$ cat src/rtl/muldiv_if.sv
// Handshake and operand bus between the datapath and the multiply/divide unit.
interface muldiv_if #(parameter int WIDTH = 32);
    logic             start;
    logic [1:0]       op;
    logic [WIDTH-1:0] srcA;
    logic [WIDTH-1:0] srcB;
    logic             hiWe;
    logic             loWe;
    logic [WIDTH-1:0] wdata;
    logic             busy;
    logic             done;
    logic [WIDTH-1:0] hi;
    logic [WIDTH-1:0] lo;

    modport master (
        output start, op, srcA, srcB, hiWe, loWe, wdata,
        input  busy, done, hi, lo
    );

    modport slave (
        input  start, op, srcA, srcB, hiWe, loWe, wdata,
        output busy, done, hi, lo
    );
endinterface

$ cat src/rtl/muldiv_unit.sv
// Iterative radix-2 multiply/divide unit with architectural HI/LO registers.
// Signed ops are run on magnitudes through one unsigned core and fixed up in FIN.
module muldiv_unit #(
    parameter int WIDTH = 32
) (
    input  logic    clk,
    input  logic    rst_n,
    muldiv_if.slave bus
);
    localparam int CW = $clog2(WIDTH + 1);

    typedef enum logic [1:0] {IDLE, RUN, FIN} state_t;

    state_t           state, state_nxt;
    logic [CW-1:0]    count;
    logic [WIDTH-1:0] acc;       // product high half / partial remainder
    logic [WIDTH-1:0] q;         // multiplier shifting out / quotient shifting in
    logic [WIDTH-1:0] b;         // multiplicand or divisor magnitude
    logic [WIDTH-1:0] a_raw;     // original dividend, returned on divide by zero
    logic             is_div, neg_res, neg_rem, div_zero;
    logic [WIDTH-1:0] hi_r, lo_r;
    logic             done_r;

    logic             a_neg, b_neg;
    logic [WIDTH-1:0] a_mag, b_mag;
    logic [WIDTH:0]   add_sum, trial;
    logic [WIDTH-1:0] acc_step, q_step;
    logic [2*WIDTH-1:0] prod, prod_fix;
    logic [WIDTH-1:0] res_hi, res_lo;
    logic             accept;

    assign accept   = (state == IDLE) && bus.start;
    assign bus.busy = (state != IDLE);
    assign bus.done = done_r;
    assign bus.hi   = hi_r;
    assign bus.lo   = lo_r;

    // Operand magnitudes; op[0]=0 selects signed interpretation
    always_comb begin
        a_neg = ~bus.op[0] & bus.srcA[WIDTH-1];
        b_neg = ~bus.op[0] & bus.srcB[WIDTH-1];
        a_mag = a_neg ? -bus.srcA : bus.srcA;
        b_mag = b_neg ? -bus.srcB : bus.srcB;
    end

    // One shift-add or restoring shift-subtract step
    always_comb begin
        add_sum  = {1'b0, acc} + (q[0] ? {1'b0, b} : '0);
        trial    = {acc, q[WIDTH-1]} - {1'b0, b};
        acc_step = add_sum[WIDTH:1];
        q_step   = {add_sum[0], q[WIDTH-1:1]};
        if (is_div) begin
            if (!trial[WIDTH]) begin
                acc_step = trial[WIDTH-1:0];
                q_step   = {q[WIDTH-2:0], 1'b1};
            end else begin
                acc_step = {acc[WIDTH-2:0], q[WIDTH-1]};
                q_step   = {q[WIDTH-2:0], 1'b0};
            end
        end
    end

    // Sign fix-up and special cases for the final result
    always_comb begin
        prod     = {acc, q};
        prod_fix = neg_res ? -prod : prod;
        res_hi   = prod_fix[2*WIDTH-1:WIDTH];
        res_lo   = prod_fix[WIDTH-1:0];
        if (div_zero) begin
            res_hi = a_raw;
            res_lo = '1;
        end else if (is_div) begin
            res_hi = neg_rem ? -acc : acc;
            res_lo = neg_res ? -q : q;
        end
    end

    // State register
    always_ff @(posedge clk or negedge rst_n) begin
        if (!rst_n) state <= IDLE;
        else        state <= state_nxt;
    end

    // Next-state logic
    always_comb begin
        state_nxt = state;
        case (state)
            IDLE:    if (bus.start) state_nxt = RUN;
            RUN:     if (count == CW'(1)) state_nxt = FIN;
            FIN:     state_nxt = IDLE;
            default: state_nxt = IDLE;
        endcase
    end

    // Iteration datapath: load on accept, step while running
    always_ff @(posedge clk or negedge rst_n) begin
        if (!rst_n) begin
            count    <= '0;
            acc      <= '0;
            q        <= '0;
            b        <= '0;
            a_raw    <= '0;
            is_div   <= 1'b0;
            neg_res  <= 1'b0;
            neg_rem  <= 1'b0;
            div_zero <= 1'b0;
        end else if (accept) begin
            count    <= CW'(WIDTH);
            acc      <= '0;
            q        <= a_mag;
            b        <= b_mag;
            a_raw    <= bus.srcA;
            is_div   <= bus.op[1];
            neg_res  <= a_neg ^ b_neg;
            neg_rem  <= a_neg;
            div_zero <= bus.op[1] && (bus.srcB == '0);
            if (!bus.op[1]) begin
                // multiply: q holds the multiplier, b the multiplicand
                q <= b_mag;
                b <= a_mag;
            end
        end else if (state == RUN) begin
            count <= count - CW'(1);
            acc   <= acc_step;
            q     <= q_step;
        end
    end

    // HI/LO: result write on leaving FIN, mthi/mtlo only when idle and not starting
    always_ff @(posedge clk or negedge rst_n) begin
        if (!rst_n) begin
            hi_r <= '0;
            lo_r <= '0;
        end else if (state == FIN) begin
            hi_r <= res_hi;
            lo_r <= res_lo;
        end else if (state == IDLE && !bus.start) begin
            if (bus.hiWe) hi_r <= bus.wdata;
            if (bus.loWe) lo_r <= bus.wdata;
        end
    end

    // Done pulse in the first idle cycle after FIN
    always_ff @(posedge clk or negedge rst_n) begin
        if (!rst_n) done_r <= 1'b0;
        else        done_r <= (state == FIN);
    end
endmodule

$ cat src/flat_wrapper.sv
// flat-port wrapper written by rule: the top's interface ports become plain ports
module muldiv_unit_flat 
#(
    parameter int WIDTH = 32
)
  (clk, rst_n, bus_start, bus_op, bus_srcA, bus_srcB, bus_hiWe, bus_loWe, bus_wdata, bus_busy, bus_done, bus_hi, bus_lo);
  muldiv_if #(.WIDTH(WIDTH)) bus_i ();
  input  logic clk;
  input  logic rst_n;
  input wire logic [$bits(bus_i.start)-1:0] bus_start;
  input wire logic [$bits(bus_i.op)-1:0] bus_op;
  input wire logic [$bits(bus_i.srcA)-1:0] bus_srcA;
  input wire logic [$bits(bus_i.srcB)-1:0] bus_srcB;
  input wire logic [$bits(bus_i.hiWe)-1:0] bus_hiWe;
  input wire logic [$bits(bus_i.loWe)-1:0] bus_loWe;
  input wire logic [$bits(bus_i.wdata)-1:0] bus_wdata;
  output wire logic [$bits(bus_i.busy)-1:0] bus_busy;
  output wire logic [$bits(bus_i.done)-1:0] bus_done;
  output wire logic [$bits(bus_i.hi)-1:0] bus_hi;
  output wire logic [$bits(bus_i.lo)-1:0] bus_lo;
  assign bus_i.start = bus_start;
  assign bus_i.op = bus_op;
  assign bus_i.srcA = bus_srcA;
  assign bus_i.srcB = bus_srcB;
  assign bus_i.hiWe = bus_hiWe;
  assign bus_i.loWe = bus_loWe;
  assign bus_i.wdata = bus_wdata;
  assign bus_busy = bus_i.busy;
  assign bus_done = bus_i.done;
  assign bus_hi = bus_i.hi;
  assign bus_lo = bus_i.lo;
  muldiv_unit #(.WIDTH(WIDTH)) u_core (.clk(clk), .rst_n(rst_n), .bus(bus_i));
endmodule
$ cat config.mk
export PLATFORM = asap7
export DESIGN_NAME = muldiv_unit_flat
export DESIGN_NICKNAME = d
export VERILOG_FILES = /design/src/rtl/muldiv_if.sv /design/src/rtl/muldiv_unit.sv /design/src/flat_wrapper.sv
export SDC_FILE = /design/constraint.sdc
export NUM_CORES = 1
export LEC_CHECK = 0
export BUFFER_PORTS_ARGS = -buffer_cell BUFx2_ASAP7_75t_R
export CAP_MARGIN = 15
export CORE_ASPECT_RATIO = 1.5
export CORE_MARGIN = 1.2
export CORE_UTILIZATION = 53
export CORNER = BC
export CTS_CLUSTER_SIZE = 24
export DETAILED_ROUTE_END_ITERATION = 6
export PLACE_DENSITY = 0.87
export SLEW_MARGIN = 20
export SYNTH_ARGS = -nofsm -noshare
export SYNTH_HDL_FRONTEND = slang
export SYNTH_SLANG_ARGS = --single-unit
$ cat constraint.sdc
# times in ps, capacitances in fF
create_clock -name clk -period 375 [get_ports clk]
set_clock_uncertainty 5 [all_clocks]
set_input_delay 56.25 -clock clk [delete_from_list [all_inputs] [get_ports clk]]
set_output_delay 56.25 -clock clk [all_outputs]
set_load 0.5 [all_outputs]
==> After elaboration in Yosys (flattened, before gate mapping) <==
Cells that the tools add are included.
{ "word_totals": {"register_bits": 205, "output_inout_bits": 66, "elab_cells": 75} }
{ "classes": {"addsub": 8, "eq_ne": 5, "mux": 31, "bitwise_logic": 4, "n_reduce_logical": 14} }
{ "op_table": {"columns": ["cell", "n"], "rows": [
  ["32-bit two-way mux", 24],
  ["32-bit negation", 4],
  ["64-bit two-way mux", 1],
  ["64-bit negation", 1],
  ["32-bit by 33-bit adder with 33-bit output", 1],
  ["33-bit by 32-bit subtractor with 33-bit output", 1],
  ["32-bit zero test", 1],
  ["6-bit two-way mux", 2],
  ["2-bit nonzero test", 5],
  ["6-bit by 1-bit equality test with 1-bit output (second input constant)", 1],
  ["2-bit AND reduction", 3],
  ["6-bit by 1-bit subtractor with 6-bit output (second input constant)", 1],
  ["2-bit two-way mux", 2],
  ["2-bit case mux with 2 select lines", 1],
  ["1-bit logical AND", 3],
  ["1-bit AND", 2],
  ["2-bit by 1-bit equality test with 1-bit output (second input constant)", 1],
  ["2-bit equality test (second input constant)", 1],
  ["2-bit zero test", 1],
  ["2-bit by 1-bit != test with 1-bit output (second input constant)", 1],
  ["2-bit != test (second input constant)", 1],
  ["1-bit zero test", 1],
  ["1-bit two-way mux", 1],
  ["1-bit inverter", 1],
  ["1-bit bitwise XOR", 1]
]} }

==> Depth between registers and ports, before layout <==
Gate-level depths: netlist (run 1).
{ "logic_depth": {"ltp_word": 5, "ltp_mapped": 16, "depth_no_buf": 12} }

==> Worst setup path before layout (run 1) <==
OpenSTA, ideal clock, no wires.
{ "synth_path": {"path_type": "flip-flop to flip-flop", "from": "reg u_core.q[0]", "to": "reg u_core.acc[25]", "setup_time_ps": 14.9, "arrival_ps": 399.5, "setup_slack_ps": -44.4, "stages_incl_launch_ff": 17, "n_path_buf": 4, "period_less_slack_ps": 419.4, "path_cell_list": "DFFASRHQNx1 > BUFx2 > BUFx2 > BUFx2 > BUFx2 > OR2x2 > FAx1 > INVx1 > AO21x1 > AO221x1 > AO31x2 > AO21x1 > OAI21x1 > AO21x1 > AO221x1 > XOR2x2 > AO221x1"} }
{ "synth_via": {"elab_chain_len": 5} }
{ "synth_rtl": {"columns": ["element", "line", "rtl"], "rows": [
  ["start, declared", "muldiv_unit.sv:17", "logic [WIDTH-1:0] q;"],
  ["start signal, assigned", "muldiv_unit.sv:110", "q <= a_mag;"],
  ["start signal, assigned", "muldiv_unit.sv:119", "q <= b_mag;"],
  ["start signal, assigned", "muldiv_unit.sv:125", "q <= q_step;"],
  ["32-bit two-way mux", "muldiv_unit.sv:48", "add_sum = {1'b0, acc} + (q[0] ? {1'b0, b} : '0);"],
  ["32-bit by 33-bit adder with 33-bit output", "muldiv_unit.sv:48", null],
  ["32-bit two-way mux", "muldiv_unit.sv:52", "if (is_div) begin"],
  ["32-bit two-way mux", "muldiv_unit.sv:122", "end else if (state == RUN) begin"],
  ["32-bit two-way mux", "muldiv_unit.sv:107", "end else if (accept) begin"],
  ["end signal, assigned", "muldiv_unit.sv:124", "acc <= acc_step;"],
  ["end, declared", "muldiv_unit.sv:16", "logic [WIDTH-1:0] acc;"]
]} }
Every way passes these cells. The select of a mux whose other input is x is not followed.
A chain may end at the register's enable or synchronous reset.

==> Worst setup path in the final report (run 1) <==
{ "layout_path": {"from": "reg u_core.q[0]", "to": "reg u_core.acc[29]"} }
Same word-level chain as after synthesis.

==> summary.txt, run 1 <==
Worst setup path
  • CP max FO: 27
  • CP startpoint: u_core.q[0]
  • WS Path Type: flop to flop
  • CP delay by family, top: compound AO/OA/AOI/OAI gates
  • Critical R2R Launch: u_core.q[0]
  • Worst stage delay on the critical path: 56 ps
  • CP Buf/Inv Count: 2
  • R2R setup slack: 8 ps
  • Critical Path RT: 418 ps
  • Cell Chain, Critical Path: BUFx6f > BUFx6f > NOR2x1 > XNOR2x2 > AO32x1 > AND4x1 > AOI22x1 > OA211x2 > OA31x2 > XNOR2x2 > AO32x1 > AO21x1
  • Crit. End Element: flop
  • Worst path arrival time: 411 ps
  • Slowest stage cell, crit path: DFFASRHQNx1
  • Worst R2R End: u_core.acc[29]
  • Worst Reg-to-Reg Cells: 12
  • CP Launch Type: flop

GRT
  • Largest net degree at the start of global routing: 74
  • M3 global-route usage: 0.324
  • First-pass GRT wire length: 13100 um
  • Vias in the first global route: 23200
  • Grt ovf: 0
  • M4 usage: 0.0338
  • M2 Use GR: 0.296
  • Grt peak-use layer: M3
  • GRT Overall Usage: 0.149

Timing
  • Max Transition Viols Final: 0
  • Final setup TNS: 0 ps
  • Slew @ Worst Pin: 172 ps
  • Rel. slew slack: 0.462
  • Min Tclk post-route: 367 ps
  • Final period util: 0.980
  • Hold slack final: -1.23 ps
  • RSZ-0062 raised after global routing: no
  • Setup violators final: 0
  • Final hold violation count: 4
  • Highest clock rate: 2720 MHz

Clocking
  • Clk slew on worst S/H paths: 14 ps
  • CTS root buffer: BUFx8
  • CTS Buf Count: 13
  • CTS HTree Levels: 1
  • Post-CTS sizing: 0
  • Clock sink total: 205
  • CTS tree: built
  • Clock latency on the worst-skew pair: 66 ps
  • Clock Path Buffers: 3

Floorplan
  • Die Wd: 22.0 um
  • I/O pins: 169
  • Starting Density: 0.537
  • Row cnt: 108
  • Die area: 703 sq um
  • Core ar.: 572 sq um
  • Die height: 31.9 um

Pwr
  • Pwr dens: 13400 nW/um^2
  • Tot Pwr: 4540 uW
  • Clk network pwr share: 0.143
  • Internal power: 2680 uW
  • Peak VDD IR: 5.78 mV
  • Seq pwr share: 0.213
  • Logic pwr share: 0.643
  • Sw Ratio: 0.409
  • Switching pwr: 1860 uW
  • Leakage: 0.230 uW

Drt
  • DRT Pass-1 Iters: 6
  • ANT nets after route: 0
  • Drt total wl: 9050 um
  • WL/cell: 3.00 um
  • Vias per cell: 8.77
  • Vias: 26500
  • 1st-iter DRT viols: 849
  • Post-route DRC: 0

Placed design
  • RD Place Congestion: 0.659
  • IO Port Bufs: 168
  • Post-DP HPWL: 7130 um

Yosys
  • Yosys top cell by area: DFFASRHQNx1
  • Ys async rst share: 1.00
  • Average size of a mapped cell: 0.125 sq um
  • Cells after synthesis: 2447
  • Unique cell type count in the Yosys netlist: 47
  • Yosys top cell area share: 0.253
  • Ys Warns: 1
  • Synthesized area: 307 sq um
  • Main synth FF type: DFFASRHQNx1
  • Post-synth top cells: AO21x1 (318), XNOR2x2 (215), DFFASRHQNx1 (205)
  • Count leader, synth: AO21x1
  • Ranking of synthesized cells by area: DFFASRHQNx1 (25%), XNOR2x2 (11%), AO21x1 (9.1%)
  • Sequential cell area fraction in the yosys report: 0.253
  • Synth Register Bits: 205

Layout
  • ANT cells: 0
  • Area grow syn2layout: 10.6%
  • Share of post-route cells with drive strength above 1: 0.431
  • Final net count: 2904

Hold path
  • Hold Path Class: primary input to asynchronous set/reset pin

Status
  • Failing checks: hold timing
  • Status: finished, violations left

Flow run
  • Max-Cap Viols: 0
[what timing repair did]
action | 4_1_cts | 5_1_grt
hold buffers | 21 | 5
setup endpoints to repair | 0 | 1
setup buffers | 0 | 1
hold endpoints to repair | 23 | 6
[cell families (layout without fill, tap and decap cells)]
logic type / after synthesis / count (layout) / share of synthesized area
compound gates: 810 / 810 / 0.291
simple gates: 755 / 755 / 0.223
buf+inv: 361 / 516 / 0.0707
xor+xnor: 273 / 273 / 0.143
flops: 205 / 205 / 0.253
fa+ha+maj: 42 / 42 / 0.0184
other cells: 1 / 205 / 0.000143
[registers in the layout (all words and copies together) (netlist names)]
signal and cells:
u_core.neg_res 1, u_core.div_zero 1, u_core.is_div 1, u_core.acc 32, u_core.q 32, u_core.bus.hi 32
u_core.bus.done 1, u_core.bus.lo 32, u_core.a_raw 32, u_core.b 32, u_core.state 2, u_core.neg_rem 1
u_core.count 6
[worst max-delay path by stage]
stage,endpoint,slack (ps),cells past startpoint
after global routing,u_core.acc[29],2,13
after global placement,u_core.q[25],9,11
after floorplan,u_core.acc[29],1,16
after detailed placement,u_core.q[25],9,11
after CTS,u_core.acc[29],9,13
final,u_core.acc[29],8,12
[cell type report]
| type | count | area (sq um) |
|---|---|---|
| well taps | 216 | 6.30 |
| repair buffers | 331 | 26.9 |
| fillers | 2784 | 232 |
| multi-input cells | 1880 | 208 |
| tie cells | 205 | 8.97 |
| clock inverters | 4 | 0.408 |
| clock buffers | 18 | 4.40 |
| inverters | 163 | 7.14 |
| flip-flops and latches | 205 | 77.7 |
[cell usage in the layout (no fill, tap or decap), types with 88 or more instances in the layout]
cell type	count
INVx1	162
TIEHIx1	205
BUFx2	195
AO21x1	317
AND2x2	183
BUFx3	125
NOR2x1	122
XNOR2x2	215
DFFASRHQNx1	205
NAND2x1	112
OA21x2	148
AND3x1	88
[metrics by stage]
step / hold WS, ps / std cells / worst slack [ps] / util / instance area (sq um)
floorplan: 32.3 / 2651 / 1.36 / - / 316
global placement: 33.4 / 2973 / 9.20 / 0.582 / 333
detailed placement: 34.1 / 2973 / 8.78 / 0.582 / 333
CTS: 0.0159 / 3016 / 9.29 / 0.593 / 339
global route: 0.0288 / 3022 / 1.81 / 0.594 / 339
finish: -1.23 / 3022 / 7.58 / 0.594 / 339
[power by group through the flow]
stage / logic (uW) / registers, uW / clock network (uW)
after floorplan: 2500 / 867 / 0
final: 2920 / 968 / 650
after global placement: 2830 / 974 / 0
after CTS: 2870 / 961 / 644
after global routing: 2970 / 970 / 668
after detailed placement: 2860 / 976 / 0
[per-layer routing]
metal | vias to the layer above | routed length [um]
M3 | 2802 | 4590
M1 | 9084 | -
M4 | 400 | 1350
M6 | 6 | 13
M2 | 14200 | 2430
M7 | - | 19
M5 | 13 | 639
Note: power is estimated with default switching activity, not from simulation.
==> inputs of run 2 (changes only) <==
Settings changed: CORE_MARGIN 1.2 to 3, RECOVER_POWER set to 50.
==> summary.txt, run 2 (synthesis results as in run 1) <==
Timing
  • Min Tclk post-route: 363 ps (-4.22 ps)
  • Final period util: 0.969 (-0.0113)
  • Rel. slew slack: 0.196 (-0.266)
  • Highest clock rate: 2750 MHz (+1.2%)
  • Setup violators final: 0 (unchanged)
  • Slew @ Worst Pin: 257 ps (+85.2 ps)
  • Max Transition Viols Final: 0 (unchanged)
  • RSZ-0062 raised after global routing: no
  • Final setup TNS: 0 ps (unchanged)
  • Final hold violation count: 0 (-4)
  • Hold slack final: 2.00 ps (+3.23 ps)

Worst setup path
  • CP Launch Type: flop
  • CP max FO: 25 (-7.4%)
  • Crit. End Element: flop
  • Cell Chain, Critical Path: BUFx6f > BUFx3 > NOR2x1 > AND2x2 > AO32x1 > OA21x2 > AO221x1 > AO21x1 > AND5x1 > OR3x1 > XOR2x2 > AO222x2
  • Slowest stage cell, crit path: DFFASRHQNx1
  • Worst stage delay on the critical path: 55 ps (about the same)
  • CP Buf/Inv Count: 2 (unchanged)
  • WS Path Type: flop to flop
  • CP delay by family, top: compound AO/OA/AOI/OAI gates
  • Critical Path RT: 419 ps (about the same)
  • Worst path arrival time: 407 ps (-3 ps)

Clocking
  • Clk slew on worst S/H paths: 14 ps (about the same)
  • CTS HTree Levels: 1 (unchanged)
  • Clock Path Buffers: 3 (unchanged)
  • Clock latency on the worst-skew pair: 66 ps (about the same)
  • Clock sink total: 205 (unchanged)
  • CTS tree: built
  • CTS Buf Count: 13 (unchanged)
  • CTS root buffer: BUFx8

Placed design
  • Placed Area: 332 sq um (-0.13%)
  • Post-DP HPWL: 7530 um (+5.5%)
  • IO Port Bufs: 168 (unchanged)
  • RD Place Congestion: 0.645 (-2.2%)

Floorplan
  • Die area: 910 sq um (+29%)
  • Die Wd: 25.6 um (+16%)
  • Row cnt: 108 (unchanged)
  • Core ar.: 572 sq um (unchanged)
  • I/O pins: 169 (unchanged)
  • Starting Density: 0.537 (unchanged)
  • Die height: 35.5 um (+11%)

Drt
  • Drt total wl: 9390 um (+3.7%)
  • Post-route DRC: 0 (unchanged)
  • ANT nets after route: 0 (unchanged)
  • 1st-iter DRT viols: 834 (-1.8%)
  • DRT Pass-1 Iters: 6 (unchanged)
  • WL/cell: 3.11 um (+3.8%)
  • Vias per cell: 8.69 (-0.90%)
  • Vias: 26300 (-0.94%)

GRT
  • Largest net degree at the start of global routing: 74 (unchanged)
  • GRT Overall Usage: 0.118 (-0.0305)
  • Vias in the first global route: 23000 (-0.54%)
  • Grt ovf: 0 (unchanged)
  • First-pass GRT wire length: 13600 um (+3.4%)

Layout
  • Final net count: 2905 (+0.034%)
  • Area grow syn2layout: 10.4%
  • Fin util: 0.593 (-0.000892)
  • Most frequent cells in the layout: AO21x1 (317), XNOR2x2 (215), BUFx2 (211)
  • Share of post-route cells with drive strength above 1: 0.430 (about the same)
  • Fin area: 339 sq um (-0.15%)
  • ANT cells: 0 (unchanged)
  • Commonest non-fill, non-tap cell in the layout: AO21x1

Hold path
  • Hold Path Class: primary input to flop

Pwr
  • Leakage: 0.229 uW (-0.60%)
  • Pwr dens: 13200 nW/um^2 (-1.2%)
  • Peak VDD IR: 4.94 mV (-15%)

Flow run
  • Max-Cap Viols: 0 (unchanged)

Status
  • Status: completed
==> run 2: worst register-to-register path, delay by kind of cell (launching register included) <==
kind | cells | stage delay [ps]
xor+xnor | 1 | 25
buf+inv | 2 | 57
simple gates | 4 | 97
flops | 1 | 55
compound gates | 5 | 110
==> run 2: where the power goes <==
part / switching [uW] / internal [uW] / total [uW]
clock: 315 / 297 / 612
sequential: 204 / 772 / 976
combinational: 1330 / 1560 / 2890
==> run 2: worst paths after layout <==
path | startpoint | endpoint | slack, ps | cells past startpoint
worst max-delay path | u_core.q[0] | u_core.acc[28] | 12 | 12
max in group asynchronous | rst_n | u_core.bus.lo[11] | 190 | 3
worst min-delay path | bus_wdata[24] | u_core.bus.lo[24] | 2 | 2
min in group asynchronous | rst_n | u_core.acc[27] | 17 | 2
worst max register to register | u_core.q[0] | u_core.acc[28] | 12 | 12
worst min register to register | u_core.bus.hi[5] | u_core.bus.hi[5] | 34 | 1
==> run 2: timing repair <==
action | CTS | global route
endpoints found under the hold margin | 36 | 3
hold buffers | 32 | 3
resized for setup | 0 | 0
setup buffers | 0 | 0
==> run 2: area by class of cell <==
cell class | count | area (sq um)
multi-input combinational | 1880 | 208
tie | 205 | 8.97
tap | 216 | 6.30
inverter | 163 | 7.14
sequential | 205 | 77.7
timing repair buffer | 332 | 26.6
clock inverter | 5 | 0.700
fill | 2798 | 233
clock buffer | 15 | 3.88
==> run 2: routing by layer <==
layer	up-vias	global-route usage	wire length [um]
M1	9083	-	-
M2	14000	0.236	2480
M3	2761	0.252	4710
M4	373	0.0282	1470
M5	10	0.0565	719
M6	2	0	10
M7	-	0	0
==> run 2: through the flow <==
| step | cells | setup slack (ps) | total power [uW] |
|---|---|---|---|
| finish | 3021 | 11.8 | 4480 |
| global route | 3021 | 7.83 | 4560 |
| CTS | 3018 | 18.7 | 4420 |
| detailed placement | 2966 | 4.32 | 3820 |
| global placement | 2965 | 7.48 | 3780 |
| floorplan | 2651 | 1.36 | 3370 |
==> inputs of run 3 (changes only) <==
Settings changed: ABC_AREA set to 1, TNS_END_PERCENT set to 30.
==> summary.txt, run 3 <==
Status
  • Status: completed

Worst setup path
  • R2R setup slack: 23 ps (+11 ps)
  • CP delay by family, top: buffers and inverters
  • CP max FO: 16 (-36%)
  • CP Launch Type: flop
  • Worst stage delay on the critical path: 56 ps (about the same)
  • Crit. End Element: flop
  • Slowest stage cell, crit path: DFFASRHQNx1
  • Worst path most repeated cell: OAI21x1
  • Worst R2R End: u_core.acc[23]
  • Critical R2R Launch: u_core.b[1]
  • Worst Reg-to-Reg Cells: 14 (+2)
  • Worst path arrival time: 395 ps (-12 ps)
  • Critical Path RT: 417 ps (-2 ps)
  • CP startpoint: u_core.b[1]
  • CP Buf/Inv Count: 3 (+1)
  • Cell Chain, Critical Path: INVx1 > FAx1 > INVx1 > NOR2x1 > OAI21x1 > OAI21x1 > NAND2x1 > AOI21x1 > OAI21x1 > NAND2x2 > BUFx3 > NAND2x1 > AOI21x1 > OAI21x1
  • Crit path capture: u_core.acc[23]
  • WS Path Type: flop to flop
  • CP Depth: 14 (+2)

Floorplan
  • Row cnt: 114 (+5.6%)
  • I/O pins: 169 (unchanged)
  • Die Wd: 26.7 um (+4.3%)
  • Core ar.: 637 sq um (+11%)
  • Die height: 37.1 um (+4.7%)
  • Die area: 993 sq um (+9.2%)
  • Starting Density: 0.538 (+0.000767)

Drt
  • WL/cell: 2.94 um (-5.4%)
  • 1st-iter DRT viols: 586 (-30%)
  • Drt total wl: 10300 um (+9.2%)
  • DRT Pass-1 Iters: 4 (-2)
  • Post-route DRC: 0 (unchanged)
  • M4 Wirelength: 1290 um (-12%)
  • Vias per cell: 8.06 (-7.2%)
  • Vias: 28100 (+7.1%)
  • M3 WL post-DR: 5610 um (+19%)
  • ANT nets after route: 0 (unchanged)
  • M2 Wirelength: 2470 um (-0.56%)

Timing
  • Rel. slew slack: 0.220 (+0.0238)
  • Max Transition Viols Final: 0 (unchanged)
  • Highest clock rate: 2840 MHz (+3.1%)
  • Setup violators final: 0 (unchanged)
  • RSZ-0062 raised after global routing: no
  • Final period util: 0.939 (-0.0293)
  • Fin worst setup slack: 22.8 ps (+11.0 ps)
  • Slew @ Worst Pin: 250 ps (-7.61 ps)
  • Final setup TNS: 0 ps (unchanged)
  • Hold slack final: 2.59 ps (+0.589 ps)
  • Final hold violation count: 0 (unchanged)
  • Min Tclk post-route: 352 ps (-11.0 ps)

Yosys
  • Unique cell type count in the Yosys netlist: 44 (-6.4%)
  • Cells after synthesis: 2949 (+21%)
  • Ys async rst share: 1.00 (unchanged)
  • Count leader, synth: INVx1
  • Yosys top cell area share: 0.227 (-0.0262)
  • Synthesized area: 342 sq um (+12%)
  • Synth Register Bits: 205 (unchanged)
  • Ys Warns: 1 (unchanged)
  • Main synth FF type: DFFASRHQNx1
  • Sequential cell area fraction in the yosys report: 0.227 (-0.0262)
  • Average size of a mapped cell: 0.116 sq um (-7.5%)
  • Ranking of synthesized cells by area: DFFASRHQNx1 (23%), NOR2x1 (9.6%), NAND2x1 (9.2%)
  • Yosys top cell by area: DFFASRHQNx1
  • Post-synth top cells: INVx1 (379), NOR2x1 (377), NAND2x1 (360)

Clocking
  • CTS Buf Count: 12 (-1)
  • CTS HTree Levels: 1 (unchanged)
  • Clock Path Buffers: 3 (unchanged)
  • Post-CTS setup buffers: 0 (unchanged)
  • Cts hold-fix bufs: 11 (-66%)
  • CTS tree: built
  • Clk slew on worst S/H paths: 17 ps (+3 ps)
  • Post-CTS sizing: 0 (unchanged)
  • CTS root buffer: BUFx8
  • Clock latency on the worst-skew pair: 64 ps (-2 ps)
  • Clock sink total: 205 (unchanged)

Layout
  • Fin util: 0.578 (-0.0146)
  • Share of post-route cells with drive strength above 1: 0.219 (-0.211)
  • Area grow syn2layout: 7.54%
  • Fillers: 3217 (+15%)
  • ANT cells: 0 (unchanged)
  • Final net count: 3361 (+16%)
  • Most frequent cells in the layout: INVx1 (377), NOR2x1 (377), NAND2x1 (360)

GRT
  • First-pass GRT wire length: 14800 um (+9.3%)
  • Grt ovf: 0 (unchanged)
  • GRT Overall Usage: 0.120 (+0.00170)
  • Vias in the first global route: 25000 (+8.8%)
  • Largest net degree at the start of global routing: 97 (+31%)

Placed design
  • Pre-CTS WS: 36.5 ps (+32.2 ps)
  • IO Port Bufs: 168 (unchanged)
  • Post-DP HPWL: 8570 um (+14%)
  • RD Place Congestion: 0.669 (+3.8%)

Hold path
  • Hold Path Class: primary input to flop
  • Hold Crit Depth: 2 (unchanged)

Pwr
  • Peak VDD IR: 10.4 mV (+110%)
  • Leakage: 0.206 uW (-10%)
  • Pwr dens: 29700 nW/um^2 (+120%)

Flow run
  • Max-Cap Viols: 0 (unchanged)
==> run 3: per-layer routing <==
layer  track usage  share of wire
M2           0.206           0.24
M3           0.279           0.55
M4          0.0299           0.13
M5          0.0602          0.084
M6               0        0.00049
M7         0.00244         0.0023
==> run 3: where the power goes <==
part           internal, uW  total [uW]  switching (uW)
clock                   286         590             303
combinational          3520        8320            4790
sequential             1430        2020             585
==> run 3: final cells by class <==
cell class	count	area, sq um	share of cell area
Timing Repair Buffer	248	19.4	0.0528
Tie cell	205	8.97	0.0244
Sequential cell	205	77.7	0.211
Multi-Input combinational cell	2191	234	0.635
Tap cell	228	6.65	0.0181
Clock inverter	2	0.175	0.000475
Clock buffer	14	3.81	0.0103
Inverter	393	17.5	0.0476
==> run 3: per-stage QoR <==
stage	power, uW	cells	area [sq um]
finish	10900	3486	368
global route	11200	3486	368
CTS	10800	3486	368
detailed placement	10200	3459	364
global placement	10100	3459	364
floorplan	9110	3153	351
==> run 3: worst min path at each step <==
| stage | startpoint | end | slack [ps] |
|---|---|---|---|
| 3_3_place_gp | u_core.bus.lo[22] | u_core.bus.lo[22] | 33 |
| 6_report | bus_srcA[31] | u_core.a_raw[31] | 3 |
| 2_1_floorplan | u_core.bus.lo[12] | u_core.bus.lo[12] | 32 |
| 5_1_grt | bus_srcA[16] | u_core.a_raw[16] | 0.9 |
| 3_5_place_dp | u_core.bus.lo[12] | u_core.bus.lo[12] | 33 |
| 4_1_cts | bus_srcA[31] | u_core.a_raw[31] | 0.4 |
==> run 3: kinds of logic after synthesis <==
family,after synthesis,synth area share
compound gates,919,0.300
flops,205,0.227
simple gates,1069,0.287
fa+ha+maj,2,0.00119
xor+xnor,201,0.0944
other cells,1,0.000128
buf+inv,552,0.0898
